### config.mk
export PLATFORM = asap7
export DESIGN_NAME = act_lut_loader
export DESIGN_NICKNAME = d
export VERILOG_FILES = /design/src/rtl/act_lut_pkg.sv /design/src/rtl/act_lut_regfile.sv /design/src/rtl/act_lut_loader.sv
export SDC_FILE = /design/constraint.sdc
export NUM_CORES = 1
export LEC_CHECK = 0
export BUFFER_PORTS_ARGS = -buffer_cell BUFx2_ASAP7_75t_R
export CAP_MARGIN = 0
export CORE_ASPECT_RATIO = 0.6
export CORE_UTILIZATION = 61
export CORNER = BC
export DETAILED_ROUTE_END_ITERATION = 16
export PLACE_DENSITY = 0.86
export SYNTH_ARGS = -nofsm -noshare
export SYNTH_HDL_FRONTEND = slang
export SYNTH_HIERARCHICAL = 1
export SYNTH_MINIMUM_KEEP_SIZE = 0
export SYNTH_SLANG_ARGS = --single-unit
### constraint.sdc
# times in ps, capacitances in fF
create_clock -name clk -period 240 [get_ports clk]
set_clock_uncertainty 20 [all_clocks]
set_input_delay 0 -clock clk [delete_from_list [all_inputs] [get_ports clk]]
set_output_delay 0 -clock clk [all_outputs]
set_load 5 [all_outputs]
### src/rtl/act_lut_pkg.sv
// Shared types and helpers for the activation lookup tables (loadable and fixed variants).
package act_lut_pkg;

  localparam int ADDR_W_DEF = 4;
  localparam int DATA_W_DEF = 8;
  localparam int IDX_W      = 16;

  typedef enum logic [1:0] {IDLE, LOAD, DONE} state_t;

  // Interpolation neighbour, with the address read as two's complement of width addr_w:
  // all-ones wraps to 0, the positive maximum saturates onto itself, anything else steps by one.
  function automatic logic [IDX_W-1:0] next_index(input logic [IDX_W-1:0] addr, input int addr_w);
    logic [IDX_W-1:0] mask;
    logic [IDX_W-1:0] pos_max;
    logic [IDX_W-1:0] a;
    mask    = (IDX_W'(1) << addr_w) - IDX_W'(1);
    pos_max = mask >> 1;
    a       = addr & mask;
    if (a == mask)
      next_index = '0;
    else if (a == pos_max)
      next_index = a;
    else
      next_index = (a + IDX_W'(1)) & mask;
  endfunction

endpackage

### src/rtl/act_lut_regfile.sv
// DEPTH x DATA_W table with one write port and two combinational read indices.
module act_lut_regfile
  import act_lut_pkg::*;
#(
  parameter int ADDR_W = ADDR_W_DEF,
  parameter int DATA_W = DATA_W_DEF
) (
  input  logic                     clk,
  input  logic                     rst,
  input  logic                     we,
  input  logic [ADDR_W-1:0]        waddr,
  input  logic signed [DATA_W-1:0] wdata,
  input  logic [ADDR_W-1:0]        raddr_a,
  input  logic [ADDR_W-1:0]        raddr_b,
  output logic signed [DATA_W-1:0] rdata_a,
  output logic signed [DATA_W-1:0] rdata_b
);

  localparam int DEPTH = 1 << ADDR_W;

  logic signed [DATA_W-1:0] mem [DEPTH];

  // Reads see the array before this cycle's write lands (read-before-write).
  assign rdata_a = mem[raddr_a];
  assign rdata_b = mem[raddr_b];

  always_ff @(posedge clk) begin
    if (rst) begin
      for (int i = 0; i < DEPTH; i++) mem[i] <= '0;
    end else if (we) begin
      mem[waddr] <= wdata;
    end
  end

endmodule

### src/rtl/act_lut_loader.sv
// Stream-loaded activation LUT: fills DEPTH entries in order, then serves base/neighbour reads.
module act_lut_loader
  import act_lut_pkg::*;
#(
  parameter int ADDR_W = ADDR_W_DEF,
  parameter int DATA_W = DATA_W_DEF
) (
  input  logic                     clk,
  input  logic                     rst,
  input  logic                     start,
  input  logic                     in_valid,
  output logic                     in_ready,
  input  logic signed [DATA_W-1:0] in_data,
  output logic [ADDR_W:0]          wr_count,
  output logic                     busy,
  output logic                     loaded,
  input  logic                     rd_en,
  input  logic [ADDR_W-1:0]        address,
  output logic signed [DATA_W-1:0] base,
  output logic signed [DATA_W-1:0] next_data,
  output logic                     rd_valid
);

  localparam int              DEPTH = 1 << ADDR_W;
  localparam logic [ADDR_W:0] LAST  = (ADDR_W + 1)'(DEPTH - 1);

  state_t                   state;
  logic                     accept;
  logic [ADDR_W-1:0]        nb_idx_p0;
  logic signed [DATA_W-1:0] base_p0;
  logic signed [DATA_W-1:0] next_p0;
  logic signed [DATA_W-1:0] base_p1;
  logic signed [DATA_W-1:0] next_p1;
  logic                     vld_p1;

  // A word offered alongside start belongs to no load and is dropped.
  assign accept    = in_valid & in_ready & ~start;
  assign nb_idx_p0 = ADDR_W'(next_index(IDX_W'(address), ADDR_W));

  act_lut_regfile #(
    .ADDR_W(ADDR_W),
    .DATA_W(DATA_W)
  ) u_regfile (
    .clk    (clk),
    .rst    (rst),
    .we     (accept),
    .waddr  (wr_count[ADDR_W-1:0]),
    .wdata  (in_data),
    .raddr_a(address),
    .raddr_b(nb_idx_p0),
    .rdata_a(base_p0),
    .rdata_b(next_p0)
  );

  always_ff @(posedge clk) begin
    if (rst) begin
      state    <= IDLE;
      in_ready <= 1'b0;
      busy     <= 1'b0;
      loaded   <= 1'b0;
      wr_count <= '0;
    end else if (start) begin
      state    <= LOAD;
      in_ready <= 1'b1;
      busy     <= 1'b1;
      loaded   <= 1'b0;
      wr_count <= '0;
    end else begin
      case (state)
        LOAD: begin
          if (accept) begin
            wr_count <= wr_count + 1'b1;
            if (wr_count == LAST) begin
              state    <= DONE;
              in_ready <= 1'b0;
              busy     <= 1'b0;
              loaded   <= 1'b1;
            end
          end
        end
        IDLE, DONE: begin
          in_ready <= 1'b0;
          busy     <= 1'b0;
        end
        default: begin
          state    <= IDLE;
          in_ready <= 1'b0;
          busy     <= 1'b0;
          loaded   <= 1'b0;
        end
      endcase
    end
  end

  // ---- p0 -> p1: registered read; data holds whenever no valid read occurs ----
  always_ff @(posedge clk) begin
    if (rst) begin
      vld_p1  <= 1'b0;
      base_p1 <= '0;
      next_p1 <= '0;
    end else begin
      vld_p1 <= rd_en & loaded;
      if (rd_en & loaded) begin
        base_p1 <= base_p0;
        next_p1 <= next_p0;
      end
    end
  end

  assign base      = base_p1;
  assign next_data = next_p1;
  assign rd_valid  = vld_p1;

endmodule

# After elaboration in Yosys (flattened, before gate mapping)
# Memory sizes are Yosys's and may differ from the RTL's. A register that Yosys moved wholly into a read port is not among the register bits.
# Cells that the tools add are included.
[totals] ff_bits=10 ram_bits=128 input_bits=17 output_inout_bits=25 word_cells=53 memories=1
[memory_table] name="u_regfile.mem" words=16 width=8 read_ports=2 rd_ports_with_merged_regs=2 write_ports=16 line="act_lut_regfile.sv:21" source="logic signed [DATA_W-1:0] mem [DEPTH];"
[op_classes] addsub=2 eq_ne=10 muxes=21 n_bitwise=5 reduce_logical=8
[op_table] operator="$mux W1" count=13
[op_table] operator="$mux W4" count=3
[op_table] operator="$mux W8" count=1
[op_table] operator="$reduce_or A8 Y1" count=1
[op_table] operator="$ne A2 B2 Y1 const B" count=3
[op_table] operator="$ne A3 B3 Y1 const B" count=2
[op_table] operator="$reduce_and A3 Y1" count=2
[op_table] operator="$add A5 B1 Y5 const B" count=1
[op_table] operator="$eq A5 B4 Y1 const B" count=1
[op_table] operator="$add A4 B1 Y4 const B" count=1
[op_table] operator="$eq A4 B3 Y1 const B" count=1
[op_table] operator="$eq A4 B4 Y1 const B" count=1
[op_table] operator="$mux W2" count=2
[op_table] operator="$pmux W2 S2" count=1
[op_table] operator="$reduce_and A2 Y1" count=2
[op_table] operator="$reduce_or A2 Y1" count=2
[op_table] operator="$and A1 B1 Y1" count=3
[op_table] operator="$eq A2 B1 Y1 const B" count=1
[op_table] operator="$eq A2 B2 Y1 const B" count=1
[op_table] operator="$logic_not A2 Y1" count=1
[op_table] operator="$not A1 Y1" count=2
[op_table] operator="$pmux W1 S2" count=1

# Logic depth before layout (Yosys ltp)
# Gate-level depths: netlist (run 1).
[logic_depth] word_depth=7 ltp_mapped=11 ltp_nobuf=9

# Hierarchy
# The synthesis (run 1) kept the hierarchy.
[modules_own_cells] module="act_lut_regfile" instances=1 cells_each=940 area_per_inst_um2=115.401 seq_area_each_um2=37.325
[modules_own_cells] module="act_lut_loader" instances=1 cells_each=132 area_per_inst_um2=16.315 seq_area_each_um2=7.290

# Least setup slack after synthesis (run 1)
# No wires, ideal clock.
[synth_timing] kind="register -> register" startpoint="reg wr_count[1]" endpoint="mem u_regfile/mem[14][5] (netlist name)" setup_time_ps=15.1 arrival_ps=205.1 t_required_ps=204.9 slack_ps=-0.2 stages_incl_launch_ff=9 n_path_buf=3 period_less_slack_ps=240.2 path_cell_list="DFFHQNx1 > INVx1 > BUFx4f > INVx1 > OR5x1 > BUFx3 > BUFx4f > OAI21x1 > OA21x2"
[synth_lines] item="start, declared" line="act_lut_loader.sv:14" source="output logic [ADDR_W:0] wr_count,"
[synth_lines] item="start signal, assigned" line="act_lut_loader.sv:72" source="wr_count <= wr_count + 1'b1;"
[synth_lines] item="end, declared" line="act_lut_regfile.sv:21"

==> results of run 1 <==
==> stage by stage <==
stage | power [mW] | area, um2 | setup WS (ps) | hold slack, ps | util
final | 2.345 | 143.1 | 5.430 | -0.06686 | 0.6840
after global routing | 2.384 | 143.1 | 2.543 | 0.01226 | 0.6840
after CTS | 2.337 | 142.9 | 12.32 | 0.4968 | 0.6829
after detailed placement | 1.271 | 131.5 | 3.340 | 5.028 | 0.6286
after global placement | 1.270 | 131.5 | 3.419 | 4.494 | 0.6286
after floorplan | 1.237 | 131.7 | 5.731 | -14.43 | -
==> cells by family after synthesis <==
| kind of cell | Yosys count | synth area share |
|---|---|---|
| and+or+nand+nor | 315 | 0.2256 |
| AOI/OAI and AO/OA | 397 | 0.3319 |
| buffers and inverters | 207 | 0.1038 |
| DFF | 153 | 0.3387 |
==> power breakdown <==
part / switching, mW / leakage [nW] / internal (mW)
Clock: 0.422 / 5.77 / 0.652
Combinational: 0.163 / 67.5 / 0.140
Sequential: 0.00244 / 25.2 / 0.965
Total: 0.588 / 98.5 / 1.76
==> worst register-to-register path, stage by stage, from the launching register on <==
cell and delay (ps):
DFFHQNx1 42, INVx1 26, OR2x2 26, OR5x1 37, BUFx6f 19, OAI21x1 26
OA21x2 20, BUFx2 13
==> layout make-up <==
class | count | area, um2
fillers | 1003 | 66.12
clock buffers | 23 | 5.263
multi-input cells | 712 | 73.48
flip-flops and latches | 153 | 44.61
repair buffers | 146 | 11.82
clock inverters | 9 | 0.8456
inverters | 105 | 4.680
well taps | 82 | 2.391
==> timing repair <==
item                                    CTS  global route
hold buffers                             72             2
resized for setup                         0             2
endpoints found under the setup margin    0             1
endpoints found under the hold margin   153             2
==> cell usage after synthesis <==
cell      count  area (um2)
AND2x2       21       1.837
AND3x1       51       4.461
AND4x1        5      0.5103
AND5x1        1      0.1166
AND5x2        2      0.5832
AO21x1       98       8.573
AOI21x1       1      0.1166
BUFx12f       3      0.7873
BUFx2        67       4.884
BUFx3        20       1.750
BUFx4f        5      0.5832
BUFx6f        7       1.021
DFFHQNx1    153       44.61
INVx1       101       4.418
INVx2         4      0.2333
NAND2x1     144       12.60
NOR2x1       52       4.549
NOR2x2        2      0.2916
NOR3x1       17       2.726
OA211x2     162       18.90
OA21x2       53       5.409
OA31x2        1      0.2187
OA33x2       32       4.666
OAI21x1      50       5.832
OR2x2         6      0.5249
OR3x1         3      0.2624
OR4x1         2      0.2041
OR4x2         2      0.2333
OR5x1         7      0.8165
==> final timing paths <==
check	from	to	slack, ps	cells after the start
setup reg to reg	wr_count[3]	u_regfile/mem[0][2]	5	7
hold / removal	in_data[5]	u_regfile/mem[1][5]	-0.07	6
setup / recovery	wr_count[3]	u_regfile/mem[0][2]	5	7
hold reg to reg	u_regfile/mem[1][5]	u_regfile/mem[1][5]	26	2
==> cell usage in the layout, fill, tap and decap left out, types with 12 or more instances in the layout <==
cell type / n
OA211x2: 162
DFFHQNx1: 153
NAND2x1: 144
BUFx2: 115
INVx1: 99
AO21x1: 98
OA21x2: 53
NOR2x1: 52
AND3x1: 51
OAI21x1: 50
OA33x2: 32
BUFx3: 21
AND2x2: 20
NOR3x1: 17
BUFx10: 16
BUFx6f: 12
==> layer usage <==
layer	vias to the layer above	routed length, um
M6	4	10
M4	87	682
M1	3921	-
M3	1121	1376
M2	5587	1135
M7	-	2
M5	10	56
==> flip-flops by register name, indices dropped and copies added (netlist names) <==
register and count:
rd_valid 1, wr_count 5, u_regfile/mem 128, next_data 8, state 1, base 8
loaded 1, busy 1
==> metrics.txt, run 1 <==
routed len/inst 2.654 um; Ys Warns 33; die area 280.6 um2; endpoints failing hold 1; layout cell share with drive strength beyond 1 0.4051; RD Place Congestion 0.6462; slew margin rel. 0.3032; run status complete, but fails checks; PwrDens 16380 nW/um2; CTS tree built; CTS Root Cell BUFx4; drt pass-1 iters 4; syn avg cell area 0.1229 um2; max_cap viols 0; CTS Sinks 153; Final setup viols 0; Max clock buf depth 2; Netlist Area Pre-Place 131.7 um2; first-pass GRT wire length 4929 um; Global Route Usage Sum 0.1413; largest net degree at the start of global routing 80; IO buf count 41; GRT overflow 0; DRC Markers 0; Finished Layout Cells 1230; core box area 209.2 um2; post-DP HPWL 2226 um; Hold Crit Class input pin to flop; DR vias 10730; fmax 4.263 GHz; Initial Utilization 0.6295; GRT Max-Usage Layer M2; Worst Path Class, Setup flop to flop; placed insts 1124; Min Hold Slack -0.06686 ps; crit path launch type flop; WP buf/inv 3; Clk pin slew, worst setup/hold paths 14 ps; crit end category flop; peak fanout along the critical path 16; Post-Syn Nets 1089; CP Data Arrival Time 271 ps; Synth Register Bits 153; initial DRC count 577; worst path cell trace INVx1, OR2x2, OR5x1, BUFx6f, OAI21x1, OA21x2, BUFx2; Die Width 20.97 um; # diodes 0; minimum clock period 234.6 ps; Unique masters post-synth 29; worst endpoint required time 277 ps; Slew Limit Fails 0; share of the yosys chip area belonging to registers 0.3387; Cells after Synth 1072; worst-margin pin slew 223.0 ps; worst vdd ir 6924 uV; vias in the first global route 9142; slowest cell on the critical path DFFHQNx1; M2 usage 0.3513; unrepaired setup endpoints after global routing no; # IOs 42; period utilization 0.9774; Final ANT Viol Nets 0; M4 usage in global routing 0.07712; CTS H-tree lvls 4; Placement Rows 41; drt via density 8.724; delay-heaviest family, CP simple AND/OR/NAND/NOR gates; Die H 13.38 um; Nets 1152; setup TNS 0 ps; Syn-to-layout area delta 8.645%; M3 Usage GRT 0.2450; failing checks negative hold slack; routed wire length 3264 um; clock buffer count from CTS 17; Clock Latency Late Sink 66 ps; Leakage Power 98.53 nW; largest stage delay on the critical path 42 ps; post-CTS setup buffers 0
No activity file was read; power rests on OpenSTA's default activity.
==> run 2: changes to the inputs <==
- CORE_UTILIZATION: 61 -> 56
- GPL_TIMING_DRIVEN: not set -> 0
- PLACE_DENSITY: 0.86 -> 0.83
- clock period: 240 -> 200 ps (I/O delays scaled with it)
==> run 2 against run 1 <==
  * The run ends with negative setup slack unresolved
  * Utilization decreased by 0.20 points
  * Routed wire length up 18%
  * Worst hold slack better by 6.5 ps
  * Register-to-register slack lost 12 ps
  * Non-clock buffer count grew 111
  * Die area increased by 7.8%
  * Sequential power rose by 20%
  * Fmax increased by 14%
  * First-iteration DRC count fell by 32%
  * Critical path type unchanged
  * Largest cell class unchanged
  * Highest routed layer is now M6
==> metrics.txt, run 2 (synthesis gave the netlist of run 1 again) <==
run status complete, but fails checks; failing checks negative setup slack; Fillers 1130 (+13%); Worst Path Class, Setup flop to flop; Clock Latency Late Sink 65 ps (about the same); CP dominant cell by count BUFx6f; Tot Pwr 2.811 mW (+20%); # diodes 0 (unchanged); crit path launch type flop; crit end category flop; max reg flops 128 (unchanged); Die H 13.88 um (+3.7%); Setup WS post-layout -6.493 ps (-11.92 ps); Max clock buf depth 2 (unchanged); drt via density 8.603 (-1.4%); largest stage delay on the critical path 42 ps (about the same); Final setup viols 85 (+85); Nets 1263 (+9.6%); die area 302.5 um2 (+7.8%); IO buf count 40 (-2.4%); endpoints failing hold 0 (-1); DP Worst Slack -56.57 ps (-59.91 ps); minimum clock period 206.5 ps (-28.08 ps); Hold Crit Class input pin to flop; Leakage Power 118.4 nW (+20%); drt pass-1 iters 4 (unchanged); Multi-input gate area 73.92 um2 (+0.60%); vias in the first global route 9931 (+8.6%); peak fanout along the critical path 7 (-9); post-DP HPWL 2782 um (+25%); slew margin rel. 0.8128 (+0.5096); largest net degree at the start of global routing 17 (-79%); CTS Root Cell BUFx4; Storage cell area 44.63 um2 (about the same); placed insts 1198 (+6.6%); WP buf/inv 3 (unchanged); Clk pin slew, worst setup/hold paths 13 ps (about the same); most common cell after layout, fill and taps aside BUFx2; routed wire length 3855 um (+18%); Placement Rows 43 (+4.9%); Die Width 21.80 um (+4.0%); routed len/inst 2.866 um (+8.0%); unrepaired setup endpoints after global routing yes; Final Util 0.6820 (-0.001992); slowest cell on the critical path DFFHQNx1; worst vdd ir 9237 uV (+33%); GRT overflow 0 (unchanged); initial DRC count 392 (-32%); DRC Markers 0 (unchanged); fmax 4.843 GHz (+14%); commonest non-fill, non-tap cells in the layout BUFx2, OA211x2, DFFHQNx1, NAND2x1, AO21x1; max_cap viols 0 (unchanged); Finished Layout Cells 1345 (+9.3%); CP Data Arrival Time 242 ps (-30 ps); CTS H-tree lvls 4 (unchanged); # IOs 42 (unchanged); core box area 229.5 um2 (+9.7%); Initial Utilization 0.5740 (-0.05552); dpl cell area 139.2 um2 (+5.8%); delay-heaviest family, CP simple AND/OR/NAND/NOR gates; period utilization 1.032 (+0.05509); layout cell share with drive strength beyond 1 0.4678 (+0.06278); Slew Limit Fails 0 (unchanged); worst-margin pin slew 59.91 ps (-163.1 ps); clock buffer count from CTS 17 (unchanged); CTS Sinks 153 (unchanged); RD Place Congestion 0.7527 (+16%); PwrDens 17960 nW/um2 (+9.6%); worst path cell trace NOR2x1, AND2x4, INVx4, OR5x1, BUFx6f, BUFx6f, OAI21x1, OA21x2; first-pass GRT wire length 5604 um (+14%); worst endpoint required time 235 ps (-42 ps); Final ANT Viol Nets 0 (unchanged); Global Route Usage Sum 0.1504 (+0.009184); final instance area 156.5 um2 (+9.4%); Min Hold Slack 6.387 ps (+6.454 ps); DR vias 11570 (+7.8%); register with the most flip-flops u_regfile/mem; setup TNS -229.0 ps (-229.0 ps); CTS tree built; Syn-to-layout area delta 18.81%
[run 2: final cells by class]
type | count | share of cell area
well taps | 86 | 0.01603
clock inverters | 7 | 0.003727
clock buffers | 25 | 0.03298
flip-flops and latches | 153 | 0.2852
multi-input cells | 712 | 0.4724
repair buffers | 158 | 0.08935
plain buffers | 99 | 0.06951
inverters | 105 | 0.03084
[run 2: power by group]
part           switching, mW  total (mW)  internal (mW)
Combinational          0.228       0.417          0.189
Sequential           0.00283        1.16           1.16
Clock                  0.487        1.23          0.745
[run 2: path summary, 6_finish.rpt]
check	startpoint	to	slack, ps	depth (start not counted)
hold reg to reg	u_regfile/mem[13][5]	u_regfile/mem[13][5]	25	2
hold / removal	rd_en	base[7]	6	7
setup / recovery	busy	u_regfile/mem[13][2]	-6	8
setup reg to reg	busy	u_regfile/mem[13][2]	-6	8
[run 2: worst register-to-register path, stage delays in order (launching register included)]
cell and delay (ps):
DFFHQNx1 42, NOR2x1 14, AND2x4 21, INVx4 10, OR5x1 32, BUFx6f 20
BUFx6f 16, OAI21x1 7, OA21x2 18
[run 2: timing repair]
item / 4_1_cts / 5_1_grt
pin swaps: 14 / 13
gates cloned: 9 / 2
resized for setup: 27 / 24
setup buffers: 28 / 13
hold endpoints to repair: 153 / 0
endpoints found under the setup margin: 123 / 120
hold buffers: 67 / 0
[run 2: metal layers]
| layer | vias up | track usage | routed length [um] |
|---|---|---|---|
| M7 | - | 0 | 0 |
| M6 | 0 | 0.006105 | 31 |
| M5 | 22 | 0.02034 | 66 |
| M4 | 116 | 0.1015 | 826 |
| M3 | 1246 | 0.2617 | 1630 |
| M2 | 6044 | 0.3536 | 1300 |
| M1 | 4143 | - | - |
==> run 3: changes to the inputs <==
- CORE_UTILIZATION: 56 -> 38
- PLACE_DENSITY: 0.83 -> 0.63
==> run 3 against run 2 <==
  * Worst hold slack worse by 3.0 ps
  * Routed wire length is 6.1% higher
  * Worst setup slack got worse by 2.1 ps
  * Critical path depth decreased by 1
  * Largest cell class unchanged
  * First-iteration DRC count increased by 11%
  * Non-clock buffer count decreased by 5
  * Clock power is 32% higher
  * Final area increased by 1.2%
  * Register-to-register slack worse by 2 ps
  * The run still ends with negative setup slack unresolved
  * Global-route usage fell by 3.6 points
==> metrics.txt, run 3 (synthesis gave the netlist of run 1 again) <==
Multi-input gate area 73.60 um2 (-0.43%); clock buffer count from CTS 17 (unchanged); Die H 16.42 um (+18%); worst-margin pin slew 64.31 ps (+4.401 ps); Storage cell area 44.63 um2 (unchanged); FF-to-FF setup slack -9 ps (-2 ps); Clk pin slew, worst setup/hold paths 10 ps (-2 ps); Clk pwr share 0.506 (+0.068); Slew Limit Fails 0 (unchanged); setup TNS -274.7 ps (-45.76 ps); CP Data Arrival Time 243 ps (+2 ps); DP Worst Slack -60.33 ps (-3.763 ps); period utilization 1.043 (+0.01071); DR vias 11400 (-1.5%); Leakage Power 119.8 nW (+1.1%); Setup WS post-layout -8.636 ps (-2.142 ps); Initial Utilization 0.3839 (-0.1901); Max clock buf depth 2 (unchanged); most common cell after layout, fill and taps aside BUFx2; routed wire length 4092 um (+6.1%); # IOs 42 (unchanged); DRC Markers 0 (unchanged); largest stage delay on the critical path 42 ps (about the same); first-pass GRT wire length 5796 um (+3.4%); delay-heaviest family, CP simple AND/OR/NAND/NOR gates; max reg flops 128 (unchanged); layout cell share with drive strength beyond 1 0.4601 (-0.007768); slew margin rel. 0.7990 (-0.01375); largest net degree at the start of global routing 17 (unchanged); run status complete, but fails checks; CTS H-tree lvls 4 (unchanged); Syn-to-layout area delta 20.27%; CTS Sinks 153 (unchanged); drt via density 8.394 (-2.4%); WP buf/inv 2 (-1); switching share of power 0.2346 (-0.02087); fmax 4.793 GHz (-1.0%); failing checks negative setup slack; Nets 1258 (-0.40%); Placement Rows 53 (+23%); slowest cell on the critical path DFFHQNx1; Min Hold Slack 3.388 ps (-2.999 ps); Gate power share 0.131 (-0.017); Final ANT Viol Nets 0 (unchanged); Fillers 1714 (+52%); max_cap viols 0 (unchanged); worst endpoint required time 235 ps (about the same); Worst Path Class, Setup flop to flop; Final setup viols 82 (-3.5%); CTS Root Cell BUFx8; routed len/inst 3.013 um (+5.1%); RD Place Congestion 0.7256 (-3.6%); GRT overflow 0 (unchanged); peak fanout along the critical path 10 (+3); worst vdd ir 7511 uV (-19%); commonest non-fill, non-tap cells in the layout BUFx2, OA211x2, DFFHQNx1, NAND2x1, AO21x1; die area 427.5 um2 (+41%); CTS tree built; Hold Crit Class input pin to flop; Pint 2.455 mW (+17%); worst path cell trace NOR2x1, AND2x4, INVx4, OR4x2, BUFx6f, OA211x2, AO21x1; post-DP HPWL 3082 um (+11%); crit end category flop; Clock Latency Late Sink 61 ps (-5 ps); part of the power in registers 0.363 (-0.050); minimum clock period 208.6 ps (+2.142 ps); initial DRC count 436 (+11%); Global Route Usage Sum 0.1147 (-0.03578); dpl cell area 139.7 um2 (+0.42%); IO buf count 40 (unchanged); unrepaired setup endpoints after global routing yes; switching power 0.7526 mW (+4.8%); # diodes 0 (unchanged); PwrDens 20250 nW/um2 (+13%); crit path launch type flop; drt pass-1 iters 4 (unchanged); vias in the first global route 9722 (-2.1%); Die Width 26.04 um (+19%); final instance area 158.4 um2 (+1.2%); core box area 343.1 um2 (+50%); register with the most flip-flops u_regfile/mem; endpoints failing hold 0 (unchanged)
## run 3: metal layers
layer  track usage  routed length, um  vias up
M7               0                  1        -
M6               0                 20        2
M5         0.01938                 57       14
M4         0.06570                723       84
M3          0.1816               1583      982
M2          0.3011               1706     6186
M1               -                  -     4131
## run 3: power groups by stage
stage	registers, mW	clock network (mW)	logic, mW
2_1_floorplan	1.20	0	0.298
3_3_place_gp	1.20	0	0.380
3_5_place_dp	1.20	0	0.381
4_1_cts	1.17	1.63	0.410
5_1_grt	1.16	1.67	0.429
6_report	1.17	1.62	0.420
## run 3: worst paths after layout
path                                            from              endpoint  cells past startpoint
worst max-delay path                            busy   u_regfile/mem[4][5]                      7
worst min-delay path                      in_data[7]   u_regfile/mem[5][7]                      7
worst max register to register                  busy   u_regfile/mem[4][5]                      7
worst min register to register  u_regfile/mem[12][1]  u_regfile/mem[12][1]                      2
## run 3: final cells by class
| type | instances | share of cell area |
|---|---|---|
| Clock inverter | 2 | 0.0009204 |
| Inverter | 105 | 0.03037 |
| Buffer | 99 | 0.06903 |
| Sequential cell | 153 | 0.2817 |
| Multi-Input combinational cell | 712 | 0.4646 |
| Tap cell | 106 | 0.01951 |
| Clock buffer | 28 | 0.04878 |
| Timing Repair Buffer | 153 | 0.08504 |
## run 3: repair_timing
action | 4_1_cts | 5_1_grt
hold endpoints to repair | 153 | 0
resized for setup | 24 | 17
hold buffers | 65 | 0
setup endpoints to repair | 133 | 129
gates cloned | 4 | 4
setup buffers | 36 | 4
pin swaps | 11 | 5
## run 3: per-stage QoR
step,std cells,power (mW),util
floorplan,1072,1.496,-
global placement,1218,1.579,0.4073
detailed placement,1218,1.580,0.4073
CTS,1351,3.207,0.4586
global route,1358,3.262,0.4617
finish,1358,3.208,0.4617
## run 3: worst reg2reg max path: cells and delay by family, from the launching register on
kind            cells  stage delay (ps)
simple gates        3               70
flops               1               42
compound gates      2               41
buf+inv             2               30
